==> config.mk <==
export PLATFORM = ihp-sg13g2
export DESIGN_NAME = txll_framer
export DESIGN_NICKNAME = d
export VERILOG_FILES = /design/src/rtl/txll_pkg.sv /design/src/rtl/txll_sfifo.sv /design/src/rtl/txll_framer.sv
export SDC_FILE = /design/constraint.sdc
export NUM_CORES = 1
export LEC_CHECK = 0
export ABC_AREA = 1
export BUFFER_PORTS_ARGS = -buffer_cell sg13g2_buf_1
export CORE_UTILIZATION = 30
export CTS_BUF_LIST = sg13g2_buf_16
export CTS_CLUSTER_SIZE = 7
export DETAILED_ROUTE_END_ITERATION = 7
export HOLD_SLACK_MARGIN = 0.08
export PLACE_DENSITY_LB_ADDON = 0.1
export SLEW_MARGIN = 20
export SYNTH_ARGS = -nofsm -noshare
export SYNTH_HDL_FRONTEND = slang
export SYNTH_SLANG_ARGS = --single-unit
export TNS_END_PERCENT = 30
==> constraint.sdc <==
create_clock -name sys_clk -period 1.75 [get_ports sys_clk]
set_clock_uncertainty 0.05 [all_clocks]
set_input_delay 0.35 -clock sys_clk [delete_from_list [all_inputs] [get_ports sys_clk]]
set_output_delay 0.35 -clock sys_clk [all_outputs]
set_load 0.03 [all_outputs]
==> src/rtl/txll_pkg.sv <==
// txll_pkg: shared state encoding and buffer entry layout for the transmit framer.
package txll_pkg;
   typedef enum logic [1:0] {ST_IDLE, ST_SEND, ST_DRAIN} txll_state_t;
   localparam int TXLL_ENTRY_W = 34;
   localparam int TXLL_SOF_BIT = 33;
   localparam int TXLL_EOF_BIT = 32;
endpackage

==> src/rtl/txll_sfifo.sv <==
// txll_sfifo: single-clock show-ahead FIFO with occupancy count and synchronous flush.
module txll_sfifo #(
   parameter int DEPTH_LOG2 = 5,
   parameter int WIDTH      = 34
) (
   input  logic                  clk,
   input  logic                  rst_n,
   input  logic                  flush,
   input  logic                  wr_en,
   input  logic [WIDTH-1:0]      wr_data,
   input  logic                  rd_en,
   output logic [WIDTH-1:0]      rd_data,
   output logic [DEPTH_LOG2:0]   count,
   output logic                  full,
   output logic                  empty
);
   localparam int DEPTH = 1 << DEPTH_LOG2;
   logic [WIDTH-1:0] mem [DEPTH];
   logic [DEPTH_LOG2-1:0] wr_ptr, rd_ptr;
   logic do_wr, do_rd;
   assign full    = count == (DEPTH_LOG2+1)'(DEPTH);
   assign empty   = count == '0;
   assign do_wr   = wr_en & ~full;
   assign do_rd   = rd_en & ~empty;
   assign rd_data = mem[rd_ptr];
   always_ff @(posedge clk) begin
      if (!rst_n || flush) begin
         wr_ptr <= '0;
         rd_ptr <= '0;
         count  <= '0;
      end else begin
         wr_ptr <= wr_ptr + DEPTH_LOG2'(do_wr);
         rd_ptr <= rd_ptr + DEPTH_LOG2'(do_rd);
         count  <= count + (DEPTH_LOG2+1)'(do_wr) - (DEPTH_LOG2+1)'(do_rd);
      end
   end
   always_ff @(posedge clk) begin
      if (do_wr && !flush) mem[wr_ptr] <= wr_data;
   end
endmodule

==> src/rtl/txll_framer.sv <==
// txll_framer: buffers host FIS words and streams complete frames to the link layer,
// handling link discontinue (drain rest of frame) and host flush.
module txll_framer
   import txll_pkg::*;
#(
   parameter int C_DEPTH_LOG2   = 5,
   parameter int C_AFULL_MARGIN = 4
) (
   input  logic                    sys_clk,
   input  logic                    sys_rst_n,
   input  logic [31:0]             txfifo_data,
   input  logic                    txfifo_sof,
   input  logic                    txfifo_eof,
   input  logic                    txfifo_wr_en,
   input  logic                    txfifo_flush,
   output logic                    txfifo_full,
   output logic                    txfifo_almost_full,
   output logic [C_DEPTH_LOG2:0]   txfifo_count,
   output logic                    txfifo_eof_rdy,
   output logic                    txfifo_err,
   output logic [31:0]             trn_td,
   output logic                    trn_tsof_n,
   output logic                    trn_teof_n,
   output logic                    trn_tsrc_rdy_n,
   output logic                    trn_tsrc_dsc_n,
   input  logic                    trn_tdst_rdy_n,
   input  logic                    trn_tdst_dsc_n,
   output logic                    tx_done,
   output logic                    tx_abort
);
   localparam int CW    = C_DEPTH_LOG2 + 1;
   localparam int DEPTH = 1 << C_DEPTH_LOG2;
   txll_state_t state, state_next;
   logic [TXLL_ENTRY_W-1:0] head;
   logic [CW-1:0] frame_cnt;
   logic wr_in_frame, fifo_full, fifo_empty;
   logic legal, wr_ok, src_rdy, dsc, xfer, pop, eof_popped, eof_pushed;
   logic err_q, done_q, abort_q, dsc_q;
   txll_sfifo #(.DEPTH_LOG2(C_DEPTH_LOG2), .WIDTH(TXLL_ENTRY_W)) u_fifo (
      .clk(sys_clk),
      .rst_n(sys_rst_n),
      .flush(txfifo_flush),
      .wr_en(wr_ok),
      .wr_data({txfifo_sof, txfifo_eof, txfifo_data}),
      .rd_en(pop),
      .rd_data(head),
      .count(txfifo_count),
      .full(fifo_full),
      .empty(fifo_empty)
   );
   // A sof must open a frame and a non-sof word must continue one.
   assign legal      = txfifo_sof ? ~wr_in_frame : wr_in_frame;
   assign wr_ok      = txfifo_wr_en & ~txfifo_flush & ~fifo_full & legal;
   assign eof_pushed = wr_ok & txfifo_eof;
   assign src_rdy    = (state == ST_SEND) & ~fifo_empty;
   assign dsc        = (state == ST_SEND) & ~trn_tdst_dsc_n;
   assign xfer       = src_rdy & ~trn_tdst_rdy_n & trn_tdst_dsc_n;
   assign pop        = xfer | ((state == ST_DRAIN) & ~fifo_empty);
   assign eof_popped = pop & head[TXLL_EOF_BIT];
   always_comb begin
      state_next = state;
      if (txfifo_flush) state_next = ST_IDLE;
      else if (state == ST_IDLE) state_next = (frame_cnt != '0) ? ST_SEND : ST_IDLE;
      else if (dsc) state_next = ST_DRAIN;
      else if (eof_popped) state_next = ST_IDLE;
   end
   always_ff @(posedge sys_clk) begin
      if (!sys_rst_n) begin
         state       <= ST_IDLE;
         wr_in_frame <= 1'b0;
         frame_cnt   <= '0;
         err_q       <= 1'b0;
         done_q      <= 1'b0;
         abort_q     <= 1'b0;
         dsc_q       <= 1'b0;
      end else begin
         state       <= state_next;
         wr_in_frame <= txfifo_flush ? 1'b0 : wr_ok ? ~txfifo_eof : wr_in_frame;
         frame_cnt   <= txfifo_flush ? '0 : frame_cnt + CW'(eof_pushed) - CW'(eof_popped);
         err_q       <= txfifo_wr_en & ~txfifo_flush & ~wr_ok;
         done_q      <= xfer & head[TXLL_EOF_BIT] & ~txfifo_flush;
         abort_q     <= dsc & ~txfifo_flush;
         dsc_q       <= txfifo_flush & (state == ST_SEND);
      end
   end
   assign trn_td             = src_rdy ? head[31:0] : '0;
   assign trn_tsof_n         = ~(src_rdy & head[TXLL_SOF_BIT]);
   assign trn_teof_n         = ~(src_rdy & head[TXLL_EOF_BIT]);
   assign trn_tsrc_rdy_n     = ~src_rdy;
   assign trn_tsrc_dsc_n     = ~dsc_q;
   assign txfifo_full        = fifo_full;
   assign txfifo_almost_full = (CW'(DEPTH) - txfifo_count) <= CW'(C_AFULL_MARGIN);
   assign txfifo_eof_rdy     = frame_cnt != '0;
   assign txfifo_err         = err_q;
   assign tx_done            = done_q;
   assign tx_abort           = abort_q;
endmodule

======== Word-level counts from Yosys, hierarchy flattened ========
Memory sizes are Yosys's and may differ from the RTL's. A register that Yosys moved wholly into a read port is not among the register bits.
Cells that the tools add are included.
storage, ports and cells
  bits in writable memories ............... 1088
  input port bits ......................... 40
  register bits ........................... 29
  output and inout port bits .............. 48
  memories kept ........................... 1
  logic and storage cells ................. 73
cells by class
  reductions and logical operators ........ 9
  mux-type cells .......................... 9
  magnitude comparators ................... 1
  add/subtract/negate cells ............... 7
  bitwise logic cells ..................... 33
  equal/unequal tests ..................... 3
memory list
  memory      words  width  rd ports  clocked after memory_dff  write ports  line              source
  u_fifo.mem  32     34     1         1                         1            txll_sfifo.sv:18  logic [WIDTH-1:0] mem [DEPTH];
operator list
  operator                                                         number
  2-to-1 mux 32 bit                                                1
  bitwise AND 1 bit                                                19
  inverter 1 bit                                                   13
  adder 6 x 1 -> 6 bit                                             2
  subtractor 6 x 1 -> 6 bit                                        2
  adder 5 x 1 -> 5 bit                                             2
  == test 6 bit (second input constant)                            1
  less-or-equal comparator 6 x 3 -> 1 bit (second input constant)  1
  zero test 6 bit                                                  1
  2-to-1 mux 2 bit                                                 3
  nonzero test 6 bit                                               1
  subtractor 6 bit (first input constant)                          1
  2-to-1 mux 5 bit                                                 1
  2-to-1 mux 1 bit                                                 4
  nonzero test 3 bit                                               1
  == test 2 x 1 -> 1 bit (second input constant)                   1
  == test 2 bit (second input constant)                            1
  zero test 1 bit                                                  2
  zero test 2 bit                                                  1
  OR reduction 2 bit                                               1
  logical AND 1 bit                                                1
  logical OR 1 bit                                                 1
  bitwise OR 1 bit                                                 1

======== Logic depth before layout (Yosys ltp) ========
Gate-level depths: netlist (run 1).
  word-level depth ........................ 10
  mapped depth ............................ 20
  depth with buffers taken out ............ 17

======== Hierarchy ========
A second synthesis (run 1) with hierarchy kept.
unflattened totals
  cell total of the unflattened synthesis .. 6051
  area, all modules ....................... 97869.8 µm²
by module, submodules not included
  module       instances  sequential area each (µm²)  area an instance (µm²)  cells each
  txll_sfifo   1          54083.6                     96111.6                 5912
  txll_framer  1          636.9                       1758.2                  139

======== Worst setup path before layout (run 1) ========
No wires, ideal clock.
  path type ............................... register to output
  from .................................... register u_fifo.rd_ptr[2] (netlist name)
  to ...................................... output port trn_td[0]
  slack ................................... -212 ps
  arrival time ............................ 1562 ps
  stages on the path, launching flop included .. 12
  path buffers ............................ 7
  data required time ...................... 1350 ps
  cells stage by stage .................... dfrbpq_1 buf_2 buf_8 buf_8 buf_2 buf_2 buf_2 buf_1 a21oi_1 a221oi_1 o21ai_1 a221oi_1
RTL lines
  element           line               source
  end: declaration  txll_framer.sv:21  output logic [31:0] trn_td,

==> results of run 1 <==
-- metrics by stage --
step	utilization	hold WS (ns)	worst slack (ns)	TNS (ns)	cell area [um^2]
after floorplan	-	0.215	-0.0507	-0.153	106000
after global placement	0.366	0.224	-0.471	-246.03	118000
after detailed placement	0.366	0.228	-0.829	-236.17	118000
after CTS	0.404	0.102	-0.879	-33.16	130000
after global routing	0.416	0.111	-0.939	-50.95	134000
final	0.416	0.221	-0.682	-21.75	134000
-- kinds of logic after synthesis --
kind of cell | share of synthesized area
AO/OA/AOI/OAI | 0.191
AND/OR/NAND/NOR | 0.164
buffers and inverters | 0.0764
other | 0.0000745
flip-flops | 0.562
XOR/XNOR | 0.00164
multiplexers | 0.00484
-- flip-flops by register name, indices dropped and copies added (netlist names) --
signal and count:
u_fifo.mem 1088, frame_cnt 6, u_fifo.count 6, u_fifo.rd_ptr 5, u_fifo.wr_ptr 5, state 2, dsc_q 1, tx_abort 1
tx_done 1, txfifo_err 1, wr_in_frame 1
-- timing repair --
item	CTS	global route
resized for setup	262	444
endpoints found under the setup margin	114	1086
hold buffers	16	0
hold endpoints to repair	36	0
setup buffers	39	86
pin swaps	100	137
-- critical path: cells and delay by family (launching register included) --
family                 cells  cell delay (ns)
buffers and inverters      6             0.56
flip-flops                 1             0.24
AND/OR/NAND/NOR            2             0.21
AO/OA/AOI/OAI              3             0.55
-- final timing paths --
kind	endpoint	slack (ns)	cells after the start
min reg2reg	u_fifo.mem[24][13]	0.23	2
max reg2reg	frame_cnt[4]	-0.34	19
min	u_fifo.mem[17][3]	0.22	3
max	trn_td[27]	-0.68	11
-- cell type report --
class	instances	area (um^2)	share of cell area
clock buffers	209	9480	0.0705
clock inverters	5	32.7	0.000243
multi-input cells	4105	36100	0.269
inverters	402	2220	0.0165
tie cells	1117	8110	0.0603
flip-flops and latches	1117	54700	0.407
repair buffers	1452	23700	0.177
-- per-layer routing --
metal	GRT usage	up-vias
Metal1	-	24897
Metal2	0.206	21905
Metal3	0.170	543
Metal4	0.000470	13
Metal5	0	-
-- power breakdown --
group	internal [uW]	switching [uW]
clock	17400	8740
combinational	342	903
sequential	34900	89.1
-- cell usage in the layout (no fill, tap or decap), drive strengths merged --
cell	netlist	final
and2	20	20
nor3	102	102
o21ai	1532	1532
nand3	308	308
nand2	1231	1231
mux2	26	26
xor2	4	4
and3	15	15
nor2b	8	8
nor4	2	2
nand3b	1	1
xnor2	7	7
a21oi	433	433
tiehi	1	1117
a221oi	32	32
nand2b	104	104
dlygate4sd3	0	15
a22oi	21	21
a21o	6	6
nand4	3	3
buf	615	1646
nor2	250	250
dfrbpq	1117	1117
inv	402	407
-- cells in the mapped netlist --
library cell  count
buf_2           196
nand2_2           9
xnor2_1           7
inv_4             1
nor2_2            5
mux2_1           26
nand2b_1        104
tiehi             1
a221oi_1         32
a22oi_1          21
a21o_1            6
buf_4            36
nor3_1          102
buf_8            10
nand3b_1          1
nand3_1         308
inv_2             3
a21oi_1         432
dfrbpq_1       1117
nor4_1            1
xor2_1            4
inv_1           398
o21ai_1        1532
nor2_1          245
nor2b_1           8
nand4_1           3
and3_1           15
nand2_1        1222
a21oi_2           1
nor4_2            1
buf_1           373
and2_1           20
==> flow_summary.yaml, run 1 <==
worst_setup_path:
  cp.arrival_ns: 2.03
  crit_slowest_cell: "dfrbpq_2"
  crit_start: "u_fifo.rd_ptr[2]"
  cp_max_fo: 7
  cp.required_ns: 1.35
  start_kind: "register"
  cp-end-kind: "output port"
  critPathMaxStageDelay_ns: 0.24
  criticalPathCategory: "register to output port"
  crit_chain: "buf_8 > buf_16 > buf_16 > buf_16 > o21ai_1 > nand3_1 > a21o_1 > and2_1 > a221oi_1 > buf_2 > buf_8"
  reg2reg_from: "u_fifo.rd_ptr[2]"
  crit_path_frequent_cell: "buf_16"
global_routing:
  grt_start_max_net_pins: 17
  grt_pass1_vias: 49019
  antenna_found_initial: 2
  grt_overflow: 0
  track_usage: 0.0936
  grt_pass1_wl_mm: 386
drt:
  drc: 0
  vias_per_cell: 5.63
  top_layer_used: "Metal5"
  wl_metal2_mm: 134
  drt-total-wl_mm: 269
  drtAntennaViolNets: 0
  vias: 47358
  wl_per_cell_um: 32.0
  drt-initial-drc-count: 2196
  wl_metal3_mm: 131
  drt_first_pass_iters: 5
  dr_wl_metal4_mm: 4.78
final_layout:
  nets: 8444
  n_antenna_cell: 0
  drive_gt1_frac: 0.157
  instances_no_fill: 8407
  nFillCells: 19828
  syn_to_final_growth_pct: 38.0
floorplan:
  die_w_um: 605
  core_mm2: 0.323
  ioPinCount: 88
  n_tap_cell: 0
  std_cell_rows: 150
  die_height_um: 605
  initial_core_util: 0.302
  die_area_mm2: 0.366
clock_network:
  cts-root-buf: "buf_16"
  cts_tree: "built"
  clock_path_buffers: 4
  clkLatencyLatePin_ns: 0.44
  cts_buffers: 209
  cts_num_sinks: 1117
  path_clk_slew_ns: 0.02
  htreeDepth: 5
synth:
  syn-instance-count: 6240
  synth_top_area_share: 0.562
  syn_area_mm2: 0.0974
  synth-seq-cells: 1117
  ys_warn_count: 1
  seq_area_frac_synth: 0.562
  ys_types: 32
  yosysTopAreaCell: "dfrbpq_1"
  synthTopCellsByArea: "dfrbpq_1 (56%), o21ai_1 (14%), nand2_1 (9.1%), a21oi_1 (4.0%), nand3_1 (2.9%)"
  syn_avg_cell_area_um2: 15.6
placed_design:
  dpl.cell_count: 8069
  gp_congestion: 0.445
  io_buffers: 87
  hpwl_mm: 202
sta:
  min_period_ns: 2.43
  drv_fanout: 1
  drv_slew: 0
  fin_ws_ns: -0.682
  finalHoldViolCount: 0
  worst_pin_slew_ns: 0.430
  timing.final.crit_share: 1.39
  final-setup-viol-count: 42
  slew_headroom: 0.829
  rsz0062_at_grt: "yes"
  fmaxAchievable_mhz: 411
outcome:
  violations: "fanout limit, setup timing"
  status: "complete, but fails checks"
hold_path:
  hp-start: "txfifo_data[3]"
  min_path_type: "input port to register"
power_and_ir_drop:
  p_leak_uw: 12.7
  max-vdd-ir-drop_mv: 26.0
  p_per_area_mw_per_mm2: 464
  power_uw: 62400
run:
  drv_cap: 0
No activity file was read; power rests on OpenSTA's default activity.
==> run 2, diff against run 1 <==
ABC_AREA = 0   (was 1)
CTS_BUF_LIST = sg13g2_buf_4 sg13g2_buf_8 sg13g2_buf_16   (was sg13g2_buf_16)
==> run 2 against run 1 <==
  * The flow still finishes with violations (fanout limit, setup timing)
  * Non-clock buffer count down 579
  * Synthesized area down 0.74%
  * Combinational power up 13%
  * Fmax is 11% higher
  * First-iteration DRC count decreased by 56%
  * Register-to-register slack improved by 0.30 ns
  * Synthesized cell count down 48%
  * Via count fell by 38%
  * Power grew 0.15%
  * Critical endpoint is now trn_td[21]
  * Largest cell class unchanged
==> flow_summary.yaml, run 2 <==
clock_network:
  cts_buffers: 209
  clock_path_buffers: 4
  cts_tree: "built"
  clkLatencyLatePin_ns: 0.44
  htreeDepth: 5
  path_clk_slew_ns: 0.03
  cts-root-buf: "buf_16"
  cts_num_sinks: 1117
synth:
  synth_top_area_share: 0.566
  synthTopCellsByArea: "dfrbpq_1 (57%), mux2_1 (21%), mux4_1 (13%), buf_16 (2.4%), buf_8 (1.9%)"
  yosysTopAreaCell: "dfrbpq_1"
  syn-instance-count: 3264
  syn_avg_cell_area_um2: 29.6
  syn_area_mm2: 0.0967
  seq_area_frac_synth: 0.566
  post-synth-top-count-cell: "dfrbpq_1"
  synth_commonest_cells: "dfrbpq_1 (1,117), mux2_1 (1,102), mux4_1 (329)"
  synth_ff_type: "dfrbpq_1"
  synth-seq-cells: 1117
  ys_types: 37
  ys_warn_count: 1
worst_setup_path:
  reg2reg_from: "u_fifo.rd_ptr[2]"
  cp.depth: 10
  cp_max_fo: 5
  cp-end-kind: "output port"
  start_kind: "register"
  crit_chain: "buf_16 > buf_1 > buf_8 > mux4_1 > mux4_1 > nor2b_2 > a21oi_2 > buf_8 > nor2_1 > buf_2"
  crit_buf_inv: 5
  crit_slowest_cell: "mux4_1"
  rrSetupSlack_ns: -0.04
  r2r-end: "frame_cnt[5]"
  crit_family: "buffers and inverters"
  r2r_cells: 12
  critPathMaxStageDelay_ns: 0.25
  cp.required_ns: 1.35
  criticalPathCategory: "register to output port"
  cp.arrival_ns: 1.79
floorplan:
  initial_core_util: 0.303
  std_cell_rows: 149
  n_tap_cell: 0
  die_height_um: 603
  die_w_um: 603
  core_mm2: 0.320
  die_area_mm2: 0.363
  ioPinCount: 88
sta:
  worst_pin_slew_ns: 0.351
  min_period_ns: 2.19
  rsz0062_at_grt: "yes"
  timing.final.crit_share: 1.25
  fin_ws_ns: -0.436
  final-setup-viol-count: 205
  fmaxAchievable_mhz: 457
  slew_headroom: 0.860
  drv_fanout: 1
  drv_slew: 0
  finalHoldViolCount: 0
final_layout:
  nets: 5114
  regMostFlops: "u_fifo.mem"
  largest_reg_flops: 1088
  layout_commonest_cell: "tiehi"
  n_antenna_cell: 0
  drive_gt1_frac: 0.164
  reg.largest.list: "u_fifo.mem (1088), frame_cnt (6), u_fifo.count (6)"
  final_cell_area_mm2: 0.125
  finalCoreUtilization: 0.390
  nFillCells: 18596
  most-common-layout-cells: "tiehi (1,117), dfrbpq_1 (1,111), mux2_1 (1,102)"
  instances_no_fill: 5073
  syn_to_final_growth_pct: 28.8
drt:
  wl_per_cell_um: 40.3
  drt_first_pass_iters: 4
  drt-total-wl_mm: 204
  vias: 29301
  drtAntennaViolNets: 0
  vias_per_cell: 5.78
  drt-initial-drc-count: 964
  drc: 0
power_and_ir_drop:
  p_leak_uw: 13.3
  max-vdd-ir-drop_mv: 8.67
  p_per_area_mw_per_mm2: 502
placed_design:
  hpwl_mm: 151
  placed_area_mm2: 0.111
  gp_congestion: 0.447
  io_buffers: 87
  dpl.cell_count: 4766
hold_path:
  holdPathStages: 3
  hold_path_end: "u_fifo.mem[0][32]"
  min_path_type: "input port to register"
  hp-start: "txfifo_eof"
global_routing:
  grt_start_max_net_pins: 17
  antenna_found_initial: 4
  grt_overflow: 0
  grt_pass1_wl_mm: 291
  track_usage: 0.0721
  grt_pass1_vias: 33154
outcome:
  status: "complete, but fails checks"
  violations: "fanout limit, setup timing"
run:
  drv_cap: 0
-- run 2: timing repair --
action,CTS,global route
endpoints found under the setup margin,145,829
gates resized for setup,227,166
hold buffers,23,0
setup buffers,20,64
hold endpoints to repair,61,0
pin swaps,30,39
-- run 2: power by group --
group / switching (uW) / internal [uW] / total [uW]
clock network: 8620 / 17400 / 26000
logic: 819 / 593 / 1410
registers: 89.1 / 34900 / 35000
total: 9530 / 52900 / 62500
-- run 2: final cells by class --
type                    instances  area [um^2]  area share
clock buffers                 210         9500      0.0763
inverters                       7         50.8    0.000408
multi-input cells            1749        36000       0.289
flip-flops and latches       1117        54700       0.440
tie cells                    1117         8110      0.0651
repair buffers                873        16200       0.130
-- run 2: metal layers --
layer / share of wire / wire [um] / vias up / GRT usage
Metal1: - / - / 15805 / -
Metal4: 0.0036 / 731 / 8 / 0
Metal5: 0.00014 / 28 / - / 0
Metal2: 0.53 / 108000 / 13407 / 0.166
Metal3: 0.47 / 96000 / 81 / 0.125
-- run 2: cells by family after synthesis --
family / synth area share
xor gates and xnor gates: 0.00255
other: 0.0000751
AOI/OAI and AO/OA: 0.00694
buffers and inverters: 0.0657
DFF: 0.566
muxes: 0.337
and+or+nand+nor: 0.0221
-- run 2: worst reg2reg max path, stage delays in order, from the launching register on --
cell and delay (ns):
dfrbpq_2 0.20, buf_8 0.09, buf_16 0.09, buf_16 0.09
nand2b_2 0.13, o21ai_1 0.14, nor4_2 0.08, buf_1 0.08
nor4_2 0.19, buf_2 0.14, nor2_2 0.08, mux2_1 0.16
mux2_1 0.16
-- run 2: through the flow --
| stage | power (uW) | TNS [ns] | setup WS (ns) | hold WS [ns] |
|---|---|---|---|---|
| final | 62500 | -16.80 | -0.436 | 0.187 |
| after global routing | 64100 | -57.80 | -0.654 | 0.0832 |
| after global placement | 36600 | -230.73 | -0.504 | 0.221 |
| after CTS | 62900 | -20.99 | -0.584 | 0.0809 |
| after floorplan | 36200 | -0.471 | -0.0161 | 0.212 |
| after detailed placement | 36600 | -188.95 | -0.443 | 0.227 |
-- run 2: worst max path at each step --
stage                                 from                 to  slack (ns)
after floorplan           u_fifo.rd_ptr[2]         trn_td[25]       -0.02
after global placement          txfifo_sof  u_fifo.mem[2][15]       -0.50
after detailed placement        txfifo_sof  u_fifo.mem[2][28]       -0.44
after CTS                 u_fifo.rd_ptr[2]         trn_td[22]       -0.58
after global routing      u_fifo.rd_ptr[2]         trn_td[21]       -0.65
final                     u_fifo.rd_ptr[2]         trn_td[21]       -0.44
==> run 3, diff against run 2 <==
CORE_ASPECT_RATIO = 0.9   (was not set)
==> run 3 against run 2 <==
  * The run still ends with fanout limit, setup timing unresolved
  * Design area is 0.34% lower
  * Sequential share of layout area rose by 0.15 points
  * Clock power is essentially flat
  * Via count is 0.22% higher
  * First-iteration DRC count fell by 8.1%
  * Final cell count down 0.30%
  * Utilization decreased by 0.31 points
  * Sequential power about the same
  * Power hardly changed
  * Hold slack better by 0.00078 ns
  * Critical endpoint unchanged
==> flow_summary.yaml, run 3 (synthesized netlist as in run 2, its figures left out) <==
outcome:
  status: "complete, but fails checks"
  violations: "fanout limit, setup timing"
drt:
  drt-total-wl_mm: 211
  vias: 29366
  drt-initial-drc-count: 886
  drt_first_pass_iters: 4
  drtAntennaViolNets: 0
  drc: 0
  wl_per_cell_um: 41.7
  dr_wl_metal4_um: 787
  wl_metal3_mm: 106
  wl_metal2_mm: 104
  vias_per_cell: 5.81
final_layout:
  regMostFlops: "u_fifo.mem"
  drive_gt1_frac: 0.160
  final_cell_area_mm2: 0.124
  nets: 5099
  layout_commonest_cell: "tiehi"
  n_antenna_cell: 0
  most-common-layout-cells: "tiehi (1,117), dfrbpq_1 (1,112), mux2_1 (1,102)"
  multi_input_area_mm2: 0.0359
  nFillCells: 18816
  instances_no_fill: 5058
  syn_to_final_growth_pct: 28.4
  reg.largest.list: "u_fifo.mem (1088), frame_cnt (6), u_fifo.count (6)"
  register_area_mm2: 0.0547
  finalCoreUtilization: 0.387
  largest_reg_flops: 1088
placed_design:
  placed_area_mm2: 0.110
  hpwl_mm: 156
  dpl.cell_count: 4777
  dp_slack_ns: -0.296
  io_buffers: 87
  gp_congestion: 0.446
clock_network:
  clock_path_buffers: 4
  htreeDepth: 5
  cts_tree: "built"
  cts-root-buf: "buf_16"
  cts_buffers: 209
  clkLatencyLatePin_ns: 0.43
  path_clk_slew_ns: 0.02
  cts_num_sinks: 1117
global_routing:
  grt_pass1_wl_mm: 297
  grt_start_max_net_pins: 17
  grt_overflow: 0
  antenna_found_initial: 3
  track_usage: 0.0743
  grt_pass1_vias: 33438
power_and_ir_drop:
  seq_power_share: 0.561
  p_sw_uw: 9560
  power_frac_clock: 0.418
  switching_share: 0.153
  p_leak_uw: 13.4
  p_per_area_mw_per_mm2: 504
  p_int_uw: 52900
  max-vdd-ir-drop_mv: 14.5
  p_comb_frac: 0.022
sta:
  worst_pin_slew_ns: 0.367
  final-setup-viol-count: 475
  fmaxAchievable_mhz: 455
  min_period_ns: 2.20
  rsz0062_at_grt: "yes"
  slew_headroom: 0.854
  whs_ns: 0.188
  timing.final.crit_share: 1.25
  drv_fanout: 1
  drv_slew: 0
  finalHoldViolCount: 0
  fin_ws_ns: -0.446
worst_setup_path:
  start_kind: "register"
  critPathMaxStageDelay_ns: 0.22
  crit_path_frequent_cell: "buf_8"
  cp-end-kind: "output port"
  crit_slowest_cell: "mux4_1"
  rrSetupSlack_ns: -0.07
  cp.arrival_ns: 1.80
  criticalPathCategory: "register to output port"
  crit_chain: "buf_16 > buf_2 > buf_8 > buf_4 > mux4_1 > mux2_1 > nor2_1 > a21oi_1 > a21oi_2 > nor2_2 > buf_8"
  cp.required_ns: 1.35
  crit_buf_inv: 5
  cp_max_fo: 6
  crit_family: "buffers and inverters"
floorplan:
  ioPinCount: 88
  die_height_um: 574
  die_w_um: 633
  die_area_mm2: 0.363
  core_mm2: 0.321
  n_tap_cell: 0
  initial_core_util: 0.301
  std_cell_rows: 142
hold_path:
  min_path_type: "input port to register"
run:
  drv_cap: 0
## run 3: worst register-to-register path, delay by kind of cell (launching register included)
family	cells	stage delay [ns]
buffers and inverters	7	0.79
AND/OR/NAND/NOR	6	0.62
flip-flops	1	0.18
AO/OA/AOI/OAI	1	0.04
## run 3: through the flow
| stage | setup TNS (ns) | total power, uW |
|---|---|---|
| after global routing | -137.74 | 64000 |
| final | -21.33 | 62500 |
| after global placement | -174.35 | 36600 |
| after CTS | -21.81 | 62800 |
| after detailed placement | -153.53 | 36600 |
| after floorplan | -0.471 | 36200 |
## run 3: power by group through the flow
stage | Clock [uW] | Combinational, uW | Sequential [uW]
6_report | 26100 | 1370 | 35000
5_1_grt | 27500 | 1540 | 35000
4_1_cts | 26400 | 1340 | 35000
3_5_place_dp | 0 | 1290 | 35300
3_3_place_gp | 0 | 1300 | 35300
2_1_floorplan | 0 | 964 | 35300
## run 3: path summary, 6_finish.rpt
kind	startpoint	end	cells after the start
max	u_fifo.rd_ptr[2]	trn_td[21]	11
max reg2reg	u_fifo.count[3]	u_fifo.mem[2][32]	14
min reg2reg	u_fifo.mem[2][32]	u_fifo.mem[2][32]	2
min	txfifo_data[6]	u_fifo.mem[16][6]	2
## run 3: per-layer routing
layer / share of wire / GRT usage
Metal5: 0.00012 / 0
Metal4: 0.0037 / 0
Metal3: 0.50 / 0.139
Metal2: 0.49 / 0.159
## run 3: final cells by class
class	instances	share of cell area
timing repair buffer	858	0.127
sequential	1117	0.441
inverter	7	0.000409
clock buffer	210	0.0766
tie	1117	0.0653
multi-input combinational	1749	0.290
## run 3: what timing repair did
action                                  in CTS  in global routing
setup buffers                               14                 47
endpoints found under the hold margin       56                  0
resized for setup                          241                187
endpoints found under the setup margin     259               1040
pin swaps                                   23                 46
gates cloned                                 0                  0
hold buffers                                23                  0
